### src/rtl/rhs_spi_responder.sv
// rhs_spi_responder: clk-domain model of one RHS-style chip acting as an SPI mode-0 responder.
// Decodes 32-bit command words and returns each word's result two words later.
// Ports:
//   clk, rstn             system clock (>= 4x SCLK) and async active-low reset
//   SCLK, CS, MOSI        SPI inputs from the master (asynchronous to clk)
//   MISO                  response bit, MSB first, changes after SCLK falls
//   word_valid            1-clk pulse per accepted 32-bit word
//   word_out              last accepted command word
//   frame_error           1-clk pulse when CS rises with fewer than 32 bits
//   convert_count         sample counter used by CONVERT
module rhs_spi_responder #(
  parameter logic [15:0] STARTING_SEED = 16'h0000,
  parameter int unsigned REG_COUNT     = 32,
  parameter logic [15:0] CHIP_ID       = 16'h0020
) (
  input  logic        clk,
  input  logic        rstn,
  input  logic        SCLK,
  input  logic        CS,
  input  logic        MOSI,
  output logic        MISO,
  output logic        word_valid,
  output logic [31:0] word_out,
  output logic        frame_error,
  output logic [15:0] convert_count
);

  typedef enum logic [1:0] {StIdle, StShift, StDone, StAbort} state_e;

  state_e      state_q, state_d;
  logic [2:0]  sclk_q, cs_q;
  logic [1:0]  mosi_q;
  logic [5:0]  bit_cnt_q;
  logic [31:0] rx_q, tx_q, pipe0_q, pipe1_q, result;
  logic [15:0] count_q, rd_data;
  logic [15:0] regs_q [REG_COUNT];
  logic        miso_q, word_valid_q;
  logic [31:0] word_out_q;
  logic        sclk_rise, sclk_fall, cs_rise, cs_fall, mosi_s;
  logic        accept, shift_en, active;
  logic [7:0]  addr;
  logic        addr_in_range;

  // Stages [1:0] synchronize; stage [2] is the previous synchronized value for edge detection.
  // CS resets to 0 so a word already in flight at reset release produces no CS fall.
  always_ff @(posedge clk or negedge rstn) begin
    if (!rstn) begin
      sclk_q <= '0;
      cs_q   <= '0;
      mosi_q <= '0;
    end else begin
      sclk_q <= {sclk_q[1:0], SCLK};
      cs_q   <= {cs_q[1:0], CS};
      mosi_q <= {mosi_q[0], MOSI};
    end
  end

  assign sclk_rise = sclk_q[1] & ~sclk_q[2];
  assign sclk_fall = ~sclk_q[1] & sclk_q[2];
  assign cs_rise   = cs_q[1] & ~cs_q[2];
  assign cs_fall   = ~cs_q[1] & cs_q[2];
  assign mosi_s    = mosi_q[1];

  // State register
  always_ff @(posedge clk or negedge rstn) begin
    if (!rstn) state_q <= StIdle;
    else       state_q <= state_d;
  end

  // Next-state logic; CS rise has priority over a coincident SCLK rise.
  always_comb begin
    state_d = state_q;
    unique case (state_q)
      StIdle:  if (cs_fall) state_d = StShift;
      StShift: begin
        if (cs_rise)                                state_d = StAbort;
        else if (sclk_rise && bit_cnt_q == 6'd31)   state_d = StDone;
      end
      StDone:  if (cs_rise) state_d = StIdle;
      StAbort: state_d = StIdle;
      default: state_d = StIdle;
    endcase
  end

  // FSM outputs
  always_comb begin
    accept      = (state_q == StDone) && cs_rise;
    shift_en    = (state_q == StShift) && sclk_rise && !cs_rise;
    active      = (state_q == StShift) || (state_q == StDone);
    frame_error = (state_q == StAbort);
  end

  // Command decode
  assign addr          = rx_q[23:16];
  assign addr_in_range = 32'(addr) < REG_COUNT;

  always_comb begin
    rd_data = '0;
    for (int unsigned i = 0; i < REG_COUNT; i++) begin
      if (32'(addr) == i) rd_data = regs_q[i];
    end
  end

  always_comb begin
    result = '0;
    unique case (rx_q[31:30])
      2'b00: result = {10'h0, rx_q[21:16], count_q};
      2'b01: result = '0;
      2'b10: result = {16'hFFFF, rx_q[15:0]};
      2'b11: begin
        if (addr_in_range)      result = {16'h0, rd_data};
        else if (addr == 8'hFF) result = {16'h0, CHIP_ID};
        else                    result = '0;
      end
      default: result = '0;
    endcase
  end

  // Shift datapath. bit_cnt only advances in StShift, so it saturates at 32 in StDone.
  always_ff @(posedge clk or negedge rstn) begin
    if (!rstn) begin
      bit_cnt_q <= '0;
      rx_q      <= '0;
      tx_q      <= '0;
      miso_q    <= 1'b0;
    end else begin
      if (shift_en) begin
        bit_cnt_q <= bit_cnt_q + 6'd1;
        rx_q      <= {rx_q[30:0], mosi_s};
      end
      if (state_q == StIdle) begin
        if (cs_fall) begin
          bit_cnt_q <= '0;
          tx_q      <= pipe1_q;
          miso_q    <= pipe1_q[31];
        end else begin
          miso_q    <= 1'b0;
        end
      end else if (active && sclk_fall) begin
        tx_q   <= tx_q << 1;
        miso_q <= (bit_cnt_q < 6'd32) ? tx_q[30] : 1'b0;
      end
    end
  end

  // Accept: two-deep response pipeline and counter
  always_ff @(posedge clk or negedge rstn) begin
    if (!rstn) begin
      word_valid_q <= 1'b0;
      word_out_q   <= '0;
      pipe0_q      <= '0;
      pipe1_q      <= '0;
      count_q      <= STARTING_SEED;
    end else begin
      word_valid_q <= accept;
      if (accept) begin
        word_out_q <= rx_q;
        pipe1_q    <= pipe0_q;
        pipe0_q    <= result;
        if (rx_q[31:30] == 2'b00) count_q <= count_q + 16'd1;
      end
    end
  end

  // Register file
  always_ff @(posedge clk or negedge rstn) begin
    if (!rstn) begin
      for (int unsigned i = 0; i < REG_COUNT; i++) regs_q[i] <= '0;
    end else if (accept && rx_q[31:30] == 2'b10) begin
      for (int unsigned i = 0; i < REG_COUNT; i++) begin
        if (32'(addr) == i) regs_q[i] <= rx_q[15:0];
      end
    end
  end

  assign MISO          = miso_q;
  assign word_valid    = word_valid_q;
  assign word_out      = word_out_q;
  assign convert_count = count_q;

endmodule
### config.mk
export PLATFORM = asap7
export DESIGN_NAME = rhs_spi_responder
export DESIGN_NICKNAME = d
export VERILOG_FILES = /design/src/rtl/rhs_spi_responder.sv
export SDC_FILE = /design/constraint.sdc
export NUM_CORES = 1
export LEC_CHECK = 0
export BUFFER_PORTS_ARGS = -buffer_cell BUFx2_ASAP7_75t_R
export CAP_MARGIN = 5
export CORE_MARGIN = 1.5
export CORE_UTILIZATION = 63
export CORNER = TC
export CTS_CLUSTER_SIZE = 28
export DETAILED_ROUTE_END_ITERATION = 8
export PLACE_DENSITY = 0.82
export SLEW_MARGIN = 20
export SYNTH_ARGS = -nofsm -noshare
export SYNTH_HDL_FRONTEND = slang
export SYNTH_SLANG_ARGS = --single-unit
### constraint.sdc
# times in ps, capacitances in fF
create_clock -name clk -period 850 [get_ports clk]
set_input_delay 170 -clock clk [delete_from_list [all_inputs] [get_ports clk]]
set_output_delay 170 -clock clk [all_outputs]
set_load 2 [all_outputs]
==> results of run 1 <==
[state kept, by name (all words and copies together) (netlist names), 2 cells and up]
signal and cells:
word_out 32, regs_q 512, convert_count 16, bit_cnt_q 6, sclk_q 3, mosi_q 2, pipe0_q 23, tx_q 31
rx_q 32, cs_q 3, state_q 2, pipe1_q 23
[final cells by class]
type / count / area (um^2)
tap: 261 / 7.61
sequential: 687 / 260
timing repair buffer: 131 / 12.0
multi-input combinational: 2112 / 215
tie: 687 / 30.0
clock inverter: 17 / 1.43
fill: 3930 / 247
clock buffer: 47 / 12.9
inverter: 120 / 5.29
[worst max-delay path: cells and delay by family (launching register included)]
| kind | cells | cell delay [ps] |
|---|---|---|
| compound gates | 10 | 341 |
| simple gates | 3 | 201 |
| flops | 1 | 98 |
[layout by cell type (no fill, tap or decap), types with 2 or more instances in the layout]
cell and instances:
BUFx3 66, OA21x2 654, INVx2 3, AOI22x1 4, BUFx2 56, AND4x1 12
BUFx6f 7, XNOR2x2 16, AND2x2 47, OAI22x1 5, OR5x1 5, DFFASRHQNx1 687
BUFx24 2, BUFx16f 32, NOR2x1 52, AOI221x1 10, TIEHIx1 687, AO32x1 14
AOI21x1 68, AOI211x1 3, OR4x1 13, INVx3 7, INVx1 117, AND3x1 85
AO22x1 5, AO221x1 45, OA211x2 62, INVx4 8, AO21x1 167, OAI21x1 13
OR2x2 31, AO222x2 10, OA33x2 20, BUFx10 7, OA222x2 52, OR3x1 44
BUFx8 8, OA22x2 39, NAND2x1 623, AND5x1 7
[path summary, 6_finish.rpt]
kind / start / end / slack (ps) / cells past startpoint
worst max-delay path: rx_q[21] / pipe0_q[6] / 172 / 13
worst min-delay path: mosi_q[0] / mosi_q[1] / 46 / 1
worst max register to register: rx_q[21] / pipe0_q[6] / 172 / 13
worst min register to register: mosi_q[0] / mosi_q[1] / 46 / 1
max in group asynchronous: rstn / regs_q[286] / 518 / 3
min in group asynchronous: rstn / bit_cnt_q[5] / 91 / 1
[routing by layer]
metal / up-vias / GRT usage (%)
M7: - / 0
M6: 2 / 0
M5: 6 / 2.21
M4: 237 / 2.68
M3: 3349 / 30.3
M2: 19581 / 34.7
M1: 11583 / -
[power groups by stage]
stage	Combinational [W]	Clock, W	Sequential, W
6_report	0.000692	0.000666	0.000844
5_1_grt	0.000720	0.000689	0.000849
4_1_cts	0.000685	0.000664	0.000844
3_5_place_dp	0.000684	0	0.000860
3_3_place_gp	0.000679	0	0.000858
2_1_floorplan	0.000557	0	0.000838
[stage by stage]
stage	setup WS, ps	power (W)	hold WS, ps
final	172	0.00220	46.4
after global routing	158	0.00226	45.1
after CTS	186	0.00219	42.5
after detailed placement	195	0.00154	47.6
after global placement	201	0.00154	47.5
after floorplan	331	0.00139	46.6
[logic make-up (layout without fill, tap and decap cells)]
| logic type | count (synthesis) | after routing | share of synthesized area (%) |
|---|---|---|---|
| XOR/XNOR | 17 | 17 | 0.543 |
| adder cells (fa/ha/maj) | 1 | 1 | 0.0261 |
| AO/OA/AOI/OAI | 1172 | 1172 | 26.0 |
| buffers and inverters | 404 | 315 | 5.32 |
| other | 1 | 687 | 0.00871 |
| AND/OR/NAND/NOR | 922 | 922 | 16.3 |
| flip-flops | 687 | 687 | 51.9 |
==> impl_metrics.toml, run 1 <==
[power]
power_frac_clock_pct = 30.2
power_density_nw_per_um2 = 4040
power_leakage_nw = 406
p_seq_share_pct = 38.3
switchingPower_w = 0.000880
power.internal_w = 0.00132
combPwrFrac_pct = 31.4
switching_share_pct = 40.0
vdd_drop_max_mv = 2.36

[clock_network]
htreeDepth = 2
cts_inserted_buffers = 37
clk_latency_ps = 99
cts_setup_buffers = 0
cts_root_buf = "BUFx8"
cts_resized = 0
clk_pin_slew_ps = 18
cts_hold_buf = 0
cts_tree = "done"
cts.sinks = 687
cts_buffer_depth = 3

[critical_path]
arrival_ps = 749
slowest_delay_ps = 98
crit_slowest_cell = "DFFASRHQNx1"
start_kind = "flop"
worstSetupPathType = "flop to flop"
endpoint_kind = "flop"
crit_chain = "AND4x1 -> NAND2x1 -> OA33x2 -> AO21x1 -> AO221x1 -> AO221x1 -> AO221x1 -> AO221x1 -> AO221x1 -> AND3x1 -> AO222x2 -> AOI21x1 -> OA222x2"
critPathMostFrequentCell = "AO221x1"
path_max_fanout = 29
timing.critical_path.required_ps = 921

[sta]
fin_crit_ps = 678
fmax_ghz = 1.47
slew_headroom_pct = 17.8
worst_pin_slew_ps = 263
final_max_slew_viol_count = 0
skew_ps = 11.9
finalCritPeriodShare_pct = 79.8
rsz0062_at_grt = "false"
tns_ps = 0
setup_viol = 0
hold_viol_final = 0

[place]
place_congestion = 0.620
port_buffers = 55
place_inst = 3996
place_hpwl_um = 7850
placed_area_um2 = 530

[status]
outcome = "completed"

[finish]
diodes = 0
layout-drive-gt1-share_pct = 29.8
design_area_um2 = 545
nets = 3781
final_cells = 4062
area_delta_synth_final_pct = 8.46
postLayoutCoreUtil_pct = 68.8

[synthesis]
ys.flop_type = "DFFASRHQNx1"
postSynthAreaPerCell_um2 = 0.157
yosys_warnings = 1
synth_area_leaders = "DFFASRHQNx1, OA21x2, NAND2x1"
synth_commonest_cells = "DFFASRHQNx1, OA21x2, NAND2x1"
synth_area_um2 = 502
yosysMostFrequentCell = "DFFASRHQNx1"
yosysTopAreaCell = "DFFASRHQNx1"
synthCells = 3204
yosysTopAreaCellShare_pct = 51.9
async_reset_ff_share_pct = 100
synth_cell_type_count = 41
ys_seq_area_share_pct = 51.9
synth_seq_cells = 687

[global_routing]
grt-ovfl-total = 0
grt_pass1_wl_um = 17600
grt_pass1_vias = 29125
grt_start_max_net_pins = 134
grt_util_all_layers_pct = 14.3

[hold_path]
hold_path.class = "flop to flop"

[floorplanning]
die_area_um2 = 976
rows = 104
die_width_um = 31.2
start_util_pct = 63.5
die_y_um = 31.2
boundaryPins = 56
core_um2 = 792

[drt]
ant_nets = 0
routed_via_density = 8.56
avgRoutedWirePerCell_um = 2.90
top_layer = "M7"
drt_iter0_drc = 1235
dr.pass1.iters = 6
wl_m2_um = 3600
m3_length_um = 6130
m4_length_um = 1790
drc = 0
vias = 34758
wl_um = 11800

[run]
maxCapViolCount = 0
No activity file was read; power rests on OpenSTA's default activity.
==> run 2, diff against run 1 <==
==> constraint.sdc (replaced) <==
# times in ps, capacitances in fF
create_clock -name clk -period 650 [get_ports clk]
set_input_delay 130 -clock clk [delete_from_list [all_inputs] [get_ports clk]]
set_output_delay 130 -clock clk [all_outputs]
set_load 2 [all_outputs]
==> run 2 against run 1 <==
Against the previous run:
- combinational power increased by 35%
- non-clock buffer count grew 25
- die area did not move
- power up 33%
- via count rose by 1.3%
- sequential power is 29% higher
- final cell count is 0.66% higher
- worst setup slack got worse by 140 ps
- routed wire length rose by 1.7%
- highest routed layer unchanged
- critical endpoint is now pipe0_q[0]
==> impl_metrics.toml, run 2 (synthesis gave the netlist of run 1 again) <==
[status]
outcome = "completed"

[finish]
fillers = 3902
diodes = 0
regArea_um2 = 260
layout-drive-gt1-share_pct = 30.3
nets = 3806
multi_input_comb_area_um2 = 215
largest-register = "regs_q"
layout_common_cells = "DFFASRHQNx1, TIEHIx1, OA21x2"
area_delta_synth_final_pct = 9.06
final_cells = 4089
design_area_um2 = 548
largest_register_ffs = 512

[hold_path]
hold_depth = 1
min_to = "mosi_q[0]"
min_from = "MOSI"
hold_path.class = "input port to flop"

[critical_path]
crit_slowest_cell = "AND5x1"
worstSetupPathType = "flop to flop"
rrSetupSlack_ps = 33
path_max_fanout = 18
critPathMostFrequentCell = "AO221x1"
timing.critical_path.required_ps = 718
crit_chain = "INVx1 -> AND5x1 -> AOI21x1 -> AO221x1 -> AO221x1 -> AO221x1 -> AO32x1 -> AO221x1 -> AO221x1 -> OA211x2 -> AO21x1 -> AO21x1 -> AOI22x1"
path_buf_inv = 1
r2r_start = "rx_q[18]"
slowest_delay_ps = 105
rr_endpoint = "pipe0_q[0]"
endpoint_kind = "flop"
arrival_ps = 685
start_kind = "flop"
crit_family = "compound AO/OA/AOI/OAI gates"
ff2ff_path_depth = 13

[drt]
vias = 35227
dr.pass1.iters = 4
drc = 0
wl_m2_um = 3630
drt_iter0_drc = 1235
wl_um = 12000
routed_via_density = 8.62
avgRoutedWirePerCell_um = 2.93
m4_length_um = 1950
ant_nets = 0
m3_length_um = 6080

[global_routing]
grt-ovfl-total = 0
busiest_layer = "M2"
grt_util_all_layers_pct = 14.4
use_m4_pct = 3.10
grt_pass1_vias = 29497
grt_start_max_net_pins = 150
m3_usage_pct = 30.2
gr-usage-m2_pct = 35.2
grt_pass1_wl_um = 17800

[power]
power_leakage_nw = 412
vdd_drop_max_mv = 3.65
power_density_nw_per_um2 = 5350

[clock_network]
cts.sinks = 687
cts_root_buf = "BUFx8"
htreeDepth = 2
clk_pin_slew_ps = 18
cts_buffer_depth = 3
cts_inserted_buffers = 37
cts_setup_buffers = 0
cts_hold_buf = 0
cts_resized = 0
clk_latency_ps = 100
cts_tree = "done"

[place]
port_buffers = 55
place_hpwl_um = 8050
place_inst = 4022
placed_area_um2 = 532
place_congestion = 0.636
place_ws_ps = 57.2

[sta]
final_max_slew_viol_count = 0
setup_viol = 0
fmax_ghz = 1.62
slew_headroom_pct = 25.3
setup_ws_ps = 33.3
skew_ps = 10.8
tns_ps = 0
worst_pin_slew_ps = 239
finalCritPeriodShare_pct = 94.9
rsz0062_at_grt = "false"
fin_crit_ps = 617
hold_viol_final = 0

[floorplanning]
start_util_pct = 63.5
core_um2 = 792
rows = 104
die_area_um2 = 976
die_y_um = 31.2
die_width_um = 31.2
boundaryPins = 56

[run]
maxCapViolCount = 0
run 2: worst max-delay path by stage:
| stage | start | to | cells after the start |
|---|---|---|---|
| 4_1_cts | rx_q[18] | pipe0_q[0] | 13 |
| 3_3_place_gp | rx_q[18] | pipe0_q[0] | 13 |
| 5_1_grt | rx_q[18] | pipe0_q[0] | 13 |
| 3_5_place_dp | rx_q[18] | pipe0_q[0] | 13 |
| 6_report | rx_q[18] | pipe0_q[0] | 13 |
| 2_1_floorplan | rx_q[21] | pipe0_q[15] | 16 |
run 2: through the flow:
stage	hold slack (ps)	power (W)	utilization, %
3_3_place_gp	47.4	0.00202	67.2
4_1_cts	27.2	0.00292	69.1
5_1_grt	26.8	0.00300	69.2
6_report	33.3	0.00293	69.2
3_5_place_dp	47.3	0.00203	67.2
2_1_floorplan	46.6	0.00182	-
run 2: area by class of cell:
type,count,area share (%)
Clock buffer,56,2.62
Inverter,120,0.966
Tie cell,687,5.49
Multi-Input combinational cell,2112,39.3
Timing Repair Buffer,156,2.57
Sequential cell,687,47.5
Clock inverter,10,0.157
Tap cell,261,1.39
run 2: metal layers:
| layer | part of all wire, % | vias up |
|---|---|---|
| M1 | - | 11635 |
| M2 | 30 | 19617 |
| M3 | 51 | 3672 |
| M4 | 16 | 291 |
| M5 | 2.8 | 8 |
| M6 | 0.025 | 4 |
| M7 | 0.067 | - |
run 2: worst register-to-register path: stages (launching register included):
cell and delay (ps):
DFFASRHQNx1 94, INVx1 65, AND5x1 106, AOI21x1 26
AO221x1 34, AO221x1 32, AO221x1 33, AO32x1 35
AO221x1 35, AO221x1 30, OA211x2 38, AO21x1 24
AO21x1 24, AOI22x1 15
run 2: power breakdown:
part	total (W)	internal (W)	switching, W
clock	0.000904	0.000466	0.000438
combinational	0.000935	0.000319	0.000616
sequential	0.00109	0.000992	0.000101
